===== config.mk =====
export PLATFORM = asap7
export DESIGN_NAME = eth_gmii_tx_framer
export DESIGN_NICKNAME = d
export VERILOG_FILES = /design/src/rtl/eth_rt_pkg.sv /design/src/rtl/eth_crc32_byte.sv /design/src/rtl/eth_gmii_tx_framer.sv
export SDC_FILE = /design/constraint.sdc
export NUM_CORES = 1
export LEC_CHECK = 0
export BUFFER_PORTS_ARGS = -buffer_cell BUFx3_ASAP7_75t_R
export CAP_MARGIN = 15
export CORE_MARGIN = 1
export CORE_UTILIZATION = 45
export CORNER = WC
export DETAILED_ROUTE_END_ITERATION = 8
export GPL_TIMING_DRIVEN = 0
export PLACE_DENSITY = 0.61
export SYNTH_ARGS = -nofsm -noshare
export SYNTH_HDL_FRONTEND = slang
export SYNTH_SLANG_ARGS = --single-unit

===== constraint.sdc =====
# times in ps, capacitances in fF
create_clock -name clk -period 1821 [get_ports clk]
set_input_delay 182.1 -clock clk [delete_from_list [all_inputs] [get_ports clk]]
set_output_delay 182.1 -clock clk [all_outputs]
set_load 2 [all_outputs]

===== src/rtl/eth_rt_pkg.sv =====
// Shared types and constants for the real-time Ethernet transmit/receive path.
// Latency: n/a (package only).
// Backpressure: n/a.
package eth_rt_pkg;

   typedef enum logic [2:0] {
      S_IDLE,
      S_PREAMBLE,
      S_SFD,
      S_DATA,
      S_PAD,
      S_FCS,
      S_IPG
   } tx_state_e;

   localparam logic [7:0]  PREAMBLE_BYTE = 8'h55;
   localparam logic [7:0]  SFD_BYTE      = 8'hD5;

   // CRC register is kept in the non-reflected domain; data bits are fed LSB first.
   localparam logic [31:0] CRC_POLY      = 32'h04C1_1DB7;
   localparam logic [31:0] CRC_INIT      = 32'hFFFF_FFFF;
   // Register value after a frame plus its own FCS has been clocked through.
   localparam logic [31:0] CRC_RESIDUE   = 32'hC704_DD7B;

   localparam int STAT_UNDERRUN = 31;
   localparam int STAT_ABORT    = 30;
   localparam int STAT_ZERO_LEN = 29;
   localparam int STAT_FCNT_LSB = 16;
   localparam int STAT_BCNT_LSB = 0;

   function automatic logic [31:0] bitrev32(input logic [31:0] v);
      logic [31:0] r;
      r = '0;
      for (int i = 0; i < 32; i++) begin
         r[i] = v[31-i];
      end
      return r;
   endfunction

endpackage


===== src/rtl/eth_crc32_byte.sv =====
// Purpose: combinational CRC32 next-state for one byte (bit 0 of data first).
// Latency: 0 cycles, pure combinational.
// Backpressure: none.
// Ports: data (byte in), crc_in (current register), crc_out (register after data).
module eth_crc32_byte
   import eth_rt_pkg::*;
(
   input  logic [7:0]  data,
   input  logic [31:0] crc_in,
   output logic [31:0] crc_out
);

   logic [31:0] crc_w;

   always_comb begin
      crc_w = crc_in;
      for (int i = 0; i < 8; i++) begin
         if (crc_w[31] ^ data[i]) begin
            crc_w = {crc_w[30:0], 1'b0} ^ CRC_POLY;
         end else begin
            crc_w = {crc_w[30:0], 1'b0};
         end
      end
      crc_out = crc_w;
   end

endmodule


===== src/rtl/eth_gmii_tx_framer.sv =====
// Purpose: GMII transmit framer: preamble/SFD, payload, zero pad, FCS, inter-packet gap.
// Latency: first preamble byte one cycle after sendStart; payload streams byte-per-cycle.
// Backpressure: word_ready throttles the source; a starved byte slot is an underrun (TxErr).
// Ports: clk/rstn; sendStart+byteCount start a frame, abort kills it, clearErrors clears
//        sticky flags; word_* is the payload stream; TxEn/TxD/TxErr drive GMII;
//        busy/frameDone/status report progress and errors.
module eth_gmii_tx_framer
   import eth_rt_pkg::*;
#(
   parameter int WORD_BYTES   = 2,
   parameter int MIN_FRAME    = 64,
   parameter int IPG_BYTES    = 12,
   parameter int PREAMBLE_LEN = 7
) (
   input  logic                    clk,
   input  logic                    rstn,
   input  logic                    clearErrors,
   input  logic                    sendStart,
   input  logic [15:0]             byteCount,
   input  logic                    abort,
   input  logic [8*WORD_BYTES-1:0] word_data,
   input  logic                    word_valid,
   output logic                    word_ready,
   output logic                    TxEn,
   output logic [7:0]              TxD,
   output logic                    TxErr,
   output logic                    busy,
   output logic                    frameDone,
   output logic [31:0]             status
);

   localparam int WW  = 8 * WORD_BYTES;
   localparam int WSH = $clog2(WORD_BYTES);
   localparam int SLW = $clog2(WORD_BYTES + 1);
   localparam int PW  = (MIN_FRAME > 0) ? $clog2(MIN_FRAME + 1) : 1;

   tx_state_e      state_q, state_d;
   logic [15:0]    cnt_q, cnt_d;             // preamble / payload / FCS / IPG position
   logic [15:0]    byte_cnt_q, byte_cnt_d;
   logic [15:0]    words_need_q, words_need_d;
   logic [15:0]    words_acc_q, words_acc_d;
   logic [WW-1:0]  hold_q, hold_d;
   logic           hold_vld_q, hold_vld_d;
   logic [WW-1:0]  shf_q, shf_d;
   logic [SLW-1:0] shf_left_q, shf_left_d;
   logic [PW-1:0]  pad_left_q, pad_left_d;
   logic [31:0]    crc_q, crc_d;
   logic [7:0]     frame_cnt_q, frame_cnt_d;
   logic           und_err_q, und_err_d;
   logic           abt_err_q, abt_err_d;
   logic           zl_err_q, zl_err_d;

   logic           shf_empty, hold_take, bypass, accept;
   logic           underrun, abort_hit, zl_set;
   logic [7:0]     pay_byte, crc_byte;
   logic [31:0]    crc_next, fcs_word, pad_need;
   logic [16:0]    wsum, wneed;

   eth_crc32_byte u_crc (
      .data    (crc_byte),
      .crc_in  (crc_q),
      .crc_out (crc_next)
   );

   always_comb begin
      state_d      = state_q;
      cnt_d        = cnt_q;
      byte_cnt_d   = byte_cnt_q;
      words_need_d = words_need_q;
      words_acc_d  = words_acc_q;
      hold_d       = hold_q;
      hold_vld_d   = hold_vld_q;
      shf_d        = shf_q;
      shf_left_d   = shf_left_q;
      pad_left_d   = pad_left_q;
      crc_d        = crc_q;
      frame_cnt_d  = frame_cnt_q;
      zl_set       = 1'b0;
      crc_byte     = 8'h00;
      TxEn         = 1'b0;
      TxD          = 8'h00;
      TxErr        = 1'b0;
      frameDone    = 1'b0;

      fcs_word  = ~bitrev32(crc_q);
      pad_need  = 32'(MIN_FRAME - 4) - {16'd0, byte_cnt_q};
      wsum      = {1'b0, byteCount} + 17'(WORD_BYTES - 1);
      wneed     = wsum >> WSH;

      // The next payload byte comes from the shifter, else the holding register,
      // else straight off the bus when both are empty.
      shf_empty = (shf_left_q == '0);
      hold_take = (state_q == S_DATA) && shf_empty && hold_vld_q;
      bypass    = (state_q == S_DATA) && shf_empty && !hold_vld_q;
      if (!shf_empty) begin
         pay_byte = shf_q[7:0];
      end else if (hold_vld_q) begin
         pay_byte = hold_q[7:0];
      end else begin
         pay_byte = word_data[7:0];
      end

      word_ready = ((state_q == S_SFD) || (state_q == S_DATA)) &&
                   (!hold_vld_q || hold_take) && (words_acc_q != words_need_q);
      accept     = word_valid && word_ready;
      underrun   = bypass && !word_valid;
      abort_hit  = abort && (state_q inside {S_PREAMBLE, S_SFD, S_DATA, S_PAD, S_FCS});

      if (accept) begin
         words_acc_d = words_acc_q + 16'd1;
      end
      if (accept && !bypass) begin
         hold_d     = word_data;
         hold_vld_d = 1'b1;
      end else if (hold_take) begin
         hold_vld_d = 1'b0;
      end

      case (state_q)
         S_IDLE: begin
            if (sendStart) begin
               if (byteCount == 16'd0) begin
                  zl_set = 1'b1;
               end else begin
                  state_d      = S_PREAMBLE;
                  cnt_d        = '0;
                  byte_cnt_d   = byteCount;
                  words_need_d = wneed[15:0];
                  words_acc_d  = '0;
                  hold_vld_d   = 1'b0;
                  shf_left_d   = '0;
                  crc_d        = CRC_INIT;
               end
            end
         end
         S_PREAMBLE: begin
            TxEn = 1'b1;
            TxD  = PREAMBLE_BYTE;
            if (cnt_q == 16'(PREAMBLE_LEN - 1)) begin
               state_d = S_SFD;
               cnt_d   = '0;
            end else begin
               cnt_d = cnt_q + 16'd1;
            end
         end
         S_SFD: begin
            TxEn    = 1'b1;
            TxD     = SFD_BYTE;
            state_d = S_DATA;
            cnt_d   = '0;
         end
         S_DATA: begin
            TxEn     = 1'b1;
            TxD      = pay_byte;
            crc_byte = pay_byte;
            crc_d    = crc_next;
            if (shf_empty) begin
               shf_d      = (hold_vld_q ? hold_q : word_data) >> 8;
               shf_left_d = SLW'(WORD_BYTES - 1);
            end else begin
               shf_d      = shf_q >> 8;
               shf_left_d = shf_left_q - SLW'(1);
            end
            if (cnt_q == byte_cnt_q - 16'd1) begin
               // Tail bytes of the last word are dropped here.
               shf_left_d = '0;
               hold_vld_d = 1'b0;
               cnt_d      = '0;
               if (({16'd0, byte_cnt_q} + 32'd4) < 32'(MIN_FRAME)) begin
                  state_d    = S_PAD;
                  pad_left_d = pad_need[PW-1:0];
               end else begin
                  state_d = S_FCS;
               end
            end else begin
               cnt_d = cnt_q + 16'd1;
            end
         end
         S_PAD: begin
            TxEn       = 1'b1;
            TxD        = 8'h00;
            crc_byte   = 8'h00;
            crc_d      = crc_next;
            pad_left_d = pad_left_q - PW'(1);
            if (pad_left_q == PW'(1)) begin
               state_d = S_FCS;
               cnt_d   = '0;
            end
         end
         S_FCS: begin
            TxEn = 1'b1;
            TxD  = fcs_word[8*cnt_q[1:0] +: 8];
            if (cnt_q[1:0] == 2'd3) begin
               frameDone   = 1'b1;
               frame_cnt_d = frame_cnt_q + 8'd1;
               state_d     = S_IPG;
               cnt_d       = '0;
            end else begin
               cnt_d = cnt_q + 16'd1;
            end
         end
         S_IPG: begin
            if (cnt_q >= 16'(IPG_BYTES - 1)) begin
               state_d = S_IDLE;
               cnt_d   = '0;
            end else begin
               cnt_d = cnt_q + 16'd1;
            end
         end
         default: begin
            state_d = S_IDLE;
         end
      endcase

      // A killed frame emits one error byte and goes straight to the gap.
      if (abort_hit || underrun) begin
         TxEn        = 1'b1;
         TxErr       = 1'b1;
         TxD         = 8'h00;
         frameDone   = 1'b0;
         frame_cnt_d = frame_cnt_q;
         crc_d       = crc_q;
         pad_left_d  = pad_left_q;
         hold_vld_d  = 1'b0;
         shf_left_d  = '0;
         state_d     = S_IPG;
         cnt_d       = '0;
      end

      // A flag raised in the same cycle as clearErrors stays set.
      und_err_d = underrun  | (und_err_q & ~clearErrors);
      abt_err_d = abort_hit | (abt_err_q & ~clearErrors);
      zl_err_d  = zl_set    | (zl_err_q  & ~clearErrors);
   end

   always_comb begin
      busy                          = (state_q != S_IDLE);
      status                        = '0;
      status[STAT_UNDERRUN]         = und_err_q;
      status[STAT_ABORT]            = abt_err_q;
      status[STAT_ZERO_LEN]         = zl_err_q;
      status[STAT_FCNT_LSB +: 8]    = frame_cnt_q;
      status[STAT_BCNT_LSB +: 16]   = byte_cnt_q;
   end

   always_ff @(posedge clk or negedge rstn) begin
      if (!rstn) begin
         state_q      <= S_IDLE;
         cnt_q        <= '0;
         byte_cnt_q   <= '0;
         words_need_q <= '0;
         words_acc_q  <= '0;
         hold_q       <= '0;
         hold_vld_q   <= 1'b0;
         shf_q        <= '0;
         shf_left_q   <= '0;
         pad_left_q   <= '0;
         crc_q        <= CRC_INIT;
         frame_cnt_q  <= '0;
         und_err_q    <= 1'b0;
         abt_err_q    <= 1'b0;
         zl_err_q     <= 1'b0;
      end else begin
         state_q      <= state_d;
         cnt_q        <= cnt_d;
         byte_cnt_q   <= byte_cnt_d;
         words_need_q <= words_need_d;
         words_acc_q  <= words_acc_d;
         hold_q       <= hold_d;
         hold_vld_q   <= hold_vld_d;
         shf_q        <= shf_d;
         shf_left_q   <= shf_left_d;
         pad_left_q   <= pad_left_d;
         crc_q        <= crc_d;
         frame_cnt_q  <= frame_cnt_d;
         und_err_q    <= und_err_d;
         abt_err_q    <= abt_err_d;
         zl_err_q     <= zl_err_d;
      end
   end

endmodule


==> impl_metrics.py, run 1 <==
metrics = {
    "synthesis": {
        "syn_area_per_cell_um2": 0.1473,
        "synth-seq-cells": 144,
        "netlist_instances": 980,
        "syn_area_um2": 144.4,
        "ys.flop_type": "DFFASRHQNx1",
        "synth_sequential_area_ratio_pct": 37.81,
        "yosys_warnings": 1,
        "synthArstFlopShare_pct": 100.0,
        "ys_types": 49,
    },
    "drt": {
        "wire_per_inst_um": 2.310,
        "vias_per_cell": 7.400,
        "ant_nets": 0,
        "drt-total-wl_mm": 3.162,
        "drtPass1Iterations": 4,
        "vias": 10130,
        "drt_iter0_markers": 192,
        "drc_errors": 0,
    },
    "timing": {
        "timing.fmax_ghz": 1.227,
        "min_period_over_period_pct": 44.75,
        "worst_pin_slew_ps": 191.3,
        "slew_viol_final": 0,
        "finalCriticalPeriod_ps": 814.8,
        "setup_ws_ps": 1006,
        "hold_violations": 0,
        "fin_skew_ps": 8.580,
        "grt_setup_unrepaired": "false",
        "final.setup.tns_ps": 0,
        "finalSetupViolations": 0,
        "relSlewSlack_pct": 40.22,
    },
    "pwr": {
        "ir_worst_vdd_v": 0.001356,
        "power.share.clock_pct": 12.4,
        "switching_share_pct": 39.27,
        "p_switching_uw": 223.5,
        "power_density_nw_per_um2": 3398,
        "p_int_uw": 343.8,
        "power_frac_comb_pct": 62.7,
        "p_total_uw": 569.0,
        "power_frac_seq_pct": 24.8,
        "p_leak_nw": 1730,
    },
    "placement": {
        "port-buffer-count": 77,
        "preCtsSetupSlack_ps": 1065,
        "placedCellCount": 1338,
        "gp_congestion": 0.5719,
        "hpwl_mm": 2.387,
    },
    "die": {
        "io_pins": 83,
        "dieWidth_um": 19.91,
        "die_area_um2": 396.5,
        "fp.dieH_um": 19.91,
        "initial_core_util_pct": 45.33,
        "fp.coreArea_um2": 318.5,
        "num_rows": 66,
    },
    "clock_tree": {
        "clockBufferDepth": 2,
        "cts_hold_buffers": 0,
        "cts.htree.levels": 4,
        "cts_tree": "built",
        "clockRootBuffer": "BUFx4",
        "post-cts-setup-buffer-count": 0,
        "clkTransAtPathRegs_ps": 24,
        "clkSinkCount": 144,
        "clk_latency_ps": 129,
        "cts_inserted_buffers": 17,
        "cts_resized": 0,
    },
    "status": {
        "outcome": "complete, no violations",
    },
    "setup_path": {
        "cp-end-kind": "output port",
        "crit_arrival_ps": 633,
        "worst-setup-path-type": "flop to output port",
        "critPathLaunchType": "flop",
        "critical_path_peak_fanout": 10,
        "required_ps": 1639,
    },
    "grt": {
        "grt.overflow.total": 0,
        "grt_max_degree": 68,
        "grt_pass1_vias": 9043,
        "grt.total_usage_pct": 9.907,
        "grt_pass1_wl_mm": 4.878,
    },
    "finish": {
        "finalNonFillerCells": 1369,
        "final_cell_mix": "DFFASRHQNx1, TIEHIx1, XNOR2x2, BUFx3, AO21x1",
        "fin_nets": 1263,
        "fill_cells": 1734,
        "final_layout_size_suffix_gt1_share_pct": 38.00,
        "syn2layout_area_growth_pct": 15.97,
        "diodes": 0,
    },
    "worst_hold_path": {
        "worst_hold_path_type": "input port to async pin",
    },
    "run": {
        "maxCapViolCount": 0,
    },
}
power groups by stage:
stage | sequential [mW] | combinational, mW | clock, mW
global placement | 0.143 | 0.355 | 0
finish | 0.141 | 0.357 | 0.0706
global route | 0.143 | 0.373 | 0.0742
detailed placement | 0.142 | 0.357 | 0
floorplan | 0.137 | 0.309 | 0
CTS | 0.141 | 0.358 | 0.0716
layout make-up:
cell class,instances,area (um^2),area share [%]
Tie cell,149,6.517,3.892
Clock inverter,10,0.9040,0.5398
Buffer,71,5.934,3.544
Inverter,66,2.901,1.733
Clock buffer,21,4.184,2.499
Tap cell,132,3.849,2.299
Sequential cell,144,54.59,32.60
Timing Repair Buffer,79,7.698,4.597
Multi-Input combinational cell,697,80.88,48.30
Yosys cell counts, types with 2 or more instances:
cell type	count	area share, %
NOR3x1	6	0.67
OA31x2	2	0.30
BUFx2	50	2.5
BUFx4f	7	0.57
AND5x1	7	0.57
AO22x1	3	0.27
XOR2x2	38	4.2
INVx1	65	2.0
OAI21x1	19	1.5
OA211x2	22	1.8
OAI22x1	19	1.9
AND2x2	54	3.3
AOI21x1	23	1.9
AO211x2	5	0.81
OA22x2	3	0.30
DFFASRHQNx1	144	38
OA221x2	2	0.32
BUFx6f	4	0.40
BUFx3	9	0.55
AND5x2	2	0.40
OR3x1	34	2.1
OR4x1	13	0.92
AOI211x1	7	0.85
AO21x1	69	4.2
AND3x1	43	2.6
AND4x1	18	1.3
AOI22x1	31	3.1
AO32x1	11	0.89
OR2x2	13	0.79
NAND2x1	54	3.3
NOR2x1	38	2.3
OR5x1	9	0.73
OA21x2	48	3.4
NAND3x1	3	0.33
XNOR2x2	89	9.9
AND4x2	3	0.24
final timing paths:
path | start | end | slack [ps] | cells past startpoint
worst min register to register | shf_q[6] | shf_q[6] | 82 | 1
worst max register to register | shf_left_q[0] | words_acc_q[15] | 1142 | 9
min in group clk | shf_q[6] | shf_q[6] | 82 | 1
max in group asynchronous | rstn | hold_q[7] | 1603 | 2
worst min-delay path | rstn | pad_left_q[6] | 55 | 1
worst max-delay path | shf_left_q[0] | TxD[1] | 1006 | 7
routing by layer:
metal | GRT usage, % | vias to the layer above | wire length [um]
M3 | 19.61 | 483 | 1557
M5 | 2.365 | 0 | 84
M4 | 2.136 | 75 | 214
M2 | 24.32 | 5818 | 1304
M7 | 0 | - | 0
M1 | - | 3754 | -
M6 | 0 | 0 | 0
critical path, cell delays in order, from the launching register on:
cell and delay (ps):
DFFASRHQNx1 129, NAND2x2 54, OR4x1 76, OA33x2 72, BUFx4f 42, BUFx2 57, OA21x2 41, BUFx3 31
per-stage QoR:
step	hold slack, ps	area [um^2]	util [%]
after floorplan	77.79	150.8	-
after global placement	83.06	161.4	50.67
after detailed placement	83.09	162.4	50.98
after CTS	55.98	167.5	52.57
after global routing	49.53	167.5	52.57
final	54.97	167.5	52.57
state kept, by name, indices dropped and copies added (netlist names):
register / cells
shf_left_q: 2
hold_vld_q: 1
state_q: 3
frame_cnt_q: 8
words_need_q: 16
byte_cnt_q: 16
zl_err_q: 1
pad_left_q: 7
abt_err_q: 1
und_err_q: 1
hold_q: 16
shf_q: 8
cnt_q: 16
words_acc_q: 16
crc_q: 32
kinds of logic after synthesis:
group | Yosys count | synth area share (%)
simple gates | 300 | 19.73
compound gates | 268 | 21.96
flops | 144 | 37.81
buf+inv | 137 | 6.119
xor+xnor | 128 | 14.23
other cells | 2 | 0.06059
fa+ha+maj | 1 | 0.09088
Power figures use the tool's default switching activity.
==> inputs of run 2 (changes only) <==
- ABC_AREA: default -> 1
- PLACE_DENSITY: 0.61 -> 0.63
- clock period: 1821 -> 720 ps (I/O delays scaled with it)
==> impl_metrics.py, run 2 <==
metrics = {
    "worst_hold_path": {
        "hold-path-endpoint": "byte_cnt_q[10]",
        "hold_depth": 3,
        "worst_hold_path_type": "input port to flop",
        "min_from": "byteCount[10]",
    },
    "finish": {
        "fin_nets": 1462,
        "largest_reg_flops": 32,
        "finalCoreUtilization_pct": 54.44,
        "syn2layout_area_growth_pct": 19.26,
        "largest-register": "crc_q",
        "diodes": 0,
        "post-route-cell-area_um2": 179.2,
        "final_layout_size_suffix_gt1_share_pct": 32.57,
        "final_cell_mix": "DFFASRHQNx1, TIEHIx1, NOR2x1, INVx1, BUFx2",
    },
    "timing": {
        "slew_viol_final": 0,
        "setup_ws_ps": 27.72,
        "hold_violations": 0,
        "final.setup.tns_ps": 0,
        "worst_pin_slew_ps": 152.8,
        "min_period_over_period_pct": 96.15,
        "finalCriticalPeriod_ps": 692.3,
        "grt_setup_unrepaired": "true",
        "finalSetupViolations": 0,
        "timing.fmax_ghz": 1.445,
        "relSlewSlack_pct": 52.25,
        "fin_skew_ps": 9.059,
    },
    "setup_path": {
        "crit_arrival_ps": 620,
        "crit_chain": "INVx2, AND3x1, BUFx6f, NOR2x2, NAND2x2, AND2x4, NOR2x2, AND3x2, BUFx4f, BUFx3",
        "worst-setup-path-type": "flop to output port",
        "r2r-end": "cnt_q[12]",
        "slowest_delay_ps": 127,
        "cp-end-kind": "output port",
        "critical_path_peak_fanout": 10,
        "critPathBufInv": 4,
        "critPathLaunchType": "flop",
        "r2r-start": "byte_cnt_q[3]",
        "crit_family": "simple AND/OR/NAND/NOR gates",
        "slowest_stage": "DFFASRHQNx1",
        "r2r_slack_ps": 38,
        "required_ps": 648,
        "reg2reg_depth": 13,
        "crit_top_cell": "NOR2x2",
    },
    "drt": {
        "wire_per_inst_um": 2.050,
        "ant_nets": 0,
        "route.m4.wl_um": 259,
        "vias_per_cell": 6.843,
        "drt_iter0_markers": 224,
        "drc_errors": 0,
        "wl_m3_mm": 1.570,
        "drt-total-wl_mm": 3.220,
        "wl_m2_mm": 1.325,
        "drtPass1Iterations": 4,
        "vias": 10750,
    },
    "placement": {
        "hpwl_mm": 2.439,
        "gp_congestion": 0.5848,
        "port-buffer-count": 77,
        "preCtsSetupSlack_ps": 9.377,
        "place_area_um2": 168.3,
    },
    "pwr": {
        "ir_worst_vdd_v": 0.003233,
        "p_leak_nw": 1833,
        "p_total_mw": 1.536,
        "power_density_nw_per_um2": 8570,
    },
    "synthesis": {
        "yosys_warnings": 1,
        "synth_top_area_share_pct": 36.32,
        "synth_sequential_area_ratio_pct": 36.32,
        "yosysTopAreaCell": "DFFASRHQNx1",
        "yosysMostFrequentCell": "DFFASRHQNx1",
        "ys.flop_type": "DFFASRHQNx1",
        "synth_common_cells": "DFFASRHQNx1, NOR2x1, INVx1",
        "netlist_instances": 1107,
        "synthArstFlopShare_pct": 100.0,
        "syn_area_per_cell_um2": 0.1358,
        "ys_types": 37,
        "synth-seq-cells": 144,
        "syn_area_um2": 150.3,
        "synthTopCellsByArea": "DFFASRHQNx1, XOR2x2, NOR2x1",
    },
    "grt": {
        "grt_max_degree": 62,
        "grt_util_m4_pct": 2.201,
        "grt_pass1_wl_mm": 5.050,
        "grt.total_usage_pct": 9.720,
        "top_usage_layer": "M2",
        "grt.overflow.total": 0,
        "grtUsagem2_pct": 23.73,
        "grt_util_m3_pct": 19.40,
        "grt_pass1_vias": 9808,
    },
    "die": {
        "die_area_um2": 411.0,
        "fp.dieH_um": 20.27,
        "initial_core_util_pct": 45.65,
        "fp.coreArea_um2": 329.2,
        "num_rows": 67,
        "io_pins": 83,
        "dieWidth_um": 20.27,
    },
    "run": {
        "maxCapViolCount": 0,
    },
    "clock_tree": {
        "cts.htree.levels": 4,
        "cts_tree": "built",
        "clk_latency_ps": 127,
        "clkTransAtPathRegs_ps": 24,
        "clkSinkCount": 144,
        "clockRootBuffer": "BUFx4",
        "cts_inserted_buffers": 17,
        "clockBufferDepth": 2,
    },
    "status": {
        "outcome": "complete, no violations",
    },
}
-- run 2: changes by cell type after synthesis, moves of 19 or more --
cell,change
AND2x2,-19
AO21x1,+40
INVx1,+50
NAND2x1,+46
NOR2x1,+101
OAI21x1,+27
XNOR2x2,-64
XOR2x2,+58
-- run 2: metal layers --
layer  vias to the layer above  share of wire, %
M1                        4103                 -
M2                        6069                41
M3                         512                49
M4                          67               8.0
M5                           0               2.0
M6                           0                 0
M7                           -                 0
-- run 2: cells by family after synthesis --
family                 share of synthesized area, %
other                                       0.05821
flip-flops                                    36.32
AND/OR/NAND/NOR                               24.10
AO/OA/AOI/OAI                                 20.27
buffers and inverters                         6.336
XOR/XNOR                                      12.91
-- run 2: how the worst max path moves through the flow --
stage	from	end	cells past startpoint
2_1_floorplan	byte_cnt_q[1]	cnt_q[11]	13
3_3_place_gp	byte_cnt_q[1]	cnt_q[11]	13
3_5_place_dp	byte_cnt_q[1]	cnt_q[12]	13
4_1_cts	byte_cnt_q[1]	cnt_q[12]	13
5_1_grt	state_q[1]	TxD[1]	10
6_report	state_q[1]	frameDone	10
-- run 2: cell type report --
class	instances	area, um^2
Clock inverter	7	0.5978
Inverter	124	5.657
Fill cell	1818	150.0
Multi-Input combinational cell	787	86.30
Buffer	49	3.907
Tap cell	134	3.907
Sequential cell	144	54.59
Clock buffer	25	4.564
Tie cell	149	6.517
Timing Repair Buffer	152	13.18
-- run 2: timing repair --
action | in CTS | in global routing
hold buffers | 53 | 9
pin swaps | 1 | 2
setup endpoints to repair | 10 | 17
endpoints found under the hold margin | 86 | 18
setup buffers | 6 | 5
-- run 2: through the flow --
step,std cells,hold slack (ps)
floorplan,1254,29.16
global placement,1465,86.45
detailed placement,1467,86.22
CTS,1557,0.7140
global route,1571,0.07608
finish,1571,9.345
-- run 2: tightest hold or removal path, cell delays in order --
cell	delay, ps
BUFx2	23
BUFx3	31
AO21x1	33
-- run 2: report_power, final --
part | internal, mW | switching (mW)
Combinational | 0.494 | 0.524
Clock | 0.104 | 0.0746
Sequential | 0.269 | 0.0681
==> inputs of run 3 (changes only) <==
- HOLD_SLACK_MARGIN: default -> 8.0
- MAX_ROUTING_LAYER: default -> M5
==> impl_metrics.py, run 3 (synthesis results as in run 2) <==
metrics = {
    "clock_tree": {
        "cts.htree.levels": 4,
        "clkSinkCount": 144,
        "clockBufferDepth": 2,
        "cts_tree": "built",
        "clk_latency_ps": 128,
        "clockRootBuffer": "BUFx4",
        "clkTransAtPathRegs_ps": 24,
        "cts_inserted_buffers": 17,
    },
    "timing": {
        "hold_violations": 0,
        "min_period_over_period_pct": 96.19,
        "final.setup.tns_ps": 0,
        "finalCriticalPeriod_ps": 692.6,
        "timing.fmax_ghz": 1.444,
        "finalSetupViolations": 0,
        "slew_viol_final": 0,
        "grt_setup_unrepaired": "true",
        "worst_pin_slew_ps": 151.6,
        "relSlewSlack_pct": 52.63,
        "fin_skew_ps": 9.216,
    },
    "worst_hold_path": {
        "worst_hold_path_type": "input port to flop",
        "hold_depth": 4,
    },
    "placement": {
        "hpwl_mm": 2.439,
        "gp_congestion": 0.6537,
        "port-buffer-count": 77,
        "placedCellCount": 1467,
    },
    "finish": {
        "final_layout_size_suffix_gt1_share_pct": 33.22,
        "syn2layout_area_growth_pct": 19.94,
        "largest-register": "crc_q",
        "fin_nets": 1476,
        "finalNonFillerCells": 1585,
        "final_cell_mix": "DFFASRHQNx1, TIEHIx1, NOR2x1, BUFx2, INVx1",
        "diodes": 0,
        "largest_reg_flops": 32,
        "finalCoreUtilization_pct": 54.75,
    },
    "setup_path": {
        "worst-setup-path-type": "flop to output port",
        "crit_arrival_ps": 621,
        "cp-end-kind": "output port",
        "critical_path_peak_fanout": 10,
        "slowest_delay_ps": 100,
        "required_ps": 648,
        "crit_top_cell": "AND3x2",
        "crit_chain": "INVx2, NOR2x1, AND3x1, BUFx2, AND3x2, NOR2x2, AND3x2, BUFx4f, BUFx3",
        "slowest_stage": "DFFASRHQNx1",
        "critPathLaunchType": "flop",
        "reg2reg_depth": 13,
    },
    "drt": {
        "wl_m3_mm": 1.575,
        "wire_per_inst_um": 2.057,
        "vias": 10860,
        "drt-total-wl_mm": 3.261,
        "drc_errors": 0,
        "drt_iter0_markers": 149,
        "vias_per_cell": 6.849,
        "ant_nets": 0,
        "drtPass1Iterations": 4,
        "wl_m2_mm": 1.367,
        "route.m4.wl_um": 237,
    },
    "die": {
        "fp.dieH_um": 20.27,
        "die_area_um2": 411.0,
        "initial_core_util_pct": 45.65,
        "fp.coreArea_um2": 329.2,
        "dieWidth_um": 20.27,
        "io_pins": 83,
        "num_rows": 67,
    },
    "grt": {
        "grt_max_degree": 62,
        "grt_pass1_vias": 9886,
        "grt_pass1_wl_mm": 5.122,
        "grt.overflow.total": 0,
        "grt.total_usage_pct": 12.85,
    },
    "pwr": {
        "p_total_mw": 1.538,
        "power_density_nw_per_um2": 8531,
        "ir_worst_vdd_v": 0.003216,
        "p_leak_nw": 1846,
    },
    "run": {
        "maxCapViolCount": 0,
    },
    "status": {
        "outcome": "complete, no violations",
    },
}
-- run 3: path summary, 6_finish.rpt --
| path | from | to | slack (ps) |
|---|---|---|---|
| max | state_q[2] | frameDone | 27 |
| max reg2reg | byte_cnt_q[3] | cnt_q[12] | 38 |
| min reg2reg | words_need_q[0] | words_need_q[0] | 86 |
| min in group asynchronous | rstn | frame_cnt_q[6] | 28 |
| max in group asynchronous | rstn | crc_q[6] | 607 |
| min | clearErrors | und_err_q | 17 |
-- run 3: final cells by class --
type                            instances  area [um^2]
Tap cell                              134        3.907
Tie cell                              149        6.517
Timing Repair Buffer                  166        14.20
Clock buffer                           25        4.564
Sequential cell                       144        54.59
Multi-Input combinational cell        787        86.30
Clock inverter                          7       0.5978
Buffer                                 49        3.907
Fill cell                            1814        149.0
Inverter                              124        5.657
-- run 3: through the flow --
stage,instance area (um^2),hold slack (ps),setup WS (ps)
2_1_floorplan,156.7,29.16,101.8
3_3_place_gp,167.3,86.45,7.815
3_5_place_dp,168.3,86.22,9.273
4_1_cts,179.4,8.249,4.205
5_1_grt,180.2,8.399,-0.3660
6_report,180.2,16.72,27.42
-- run 3: worst max-delay path: cells and delay by family (launching register included) --
family        cells  cell delay, ps
buf+inv           4             163
simple gates      5             224
flops             1             100
-- run 3: routing by layer --
layer,GRT usage (%),vias up,part of all wire (%)
M1,-,4131,-
M3,19.48,519,48
M5,2.356,0,2.5
M2,24.26,6124,42
M7,-,-,0
M4,2.048,81,7.3
M6,-,0,0
-- run 3: power by group --
part,total [mW],leakage (nW),internal [mW],switching (mW)
logic,1.02,1410,0.494,0.525
registers,0.338,332,0.269,0.0682
clock network,0.179,101,0.104,0.0748
-- run 3: what timing repair did --
item                                    in CTS  in global routing
setup buffers                                6                  5
hold buffers                                74                  2
endpoints found under the setup margin      10                 17
endpoints found under the hold margin       90                  2
pin swaps                                    1                  2
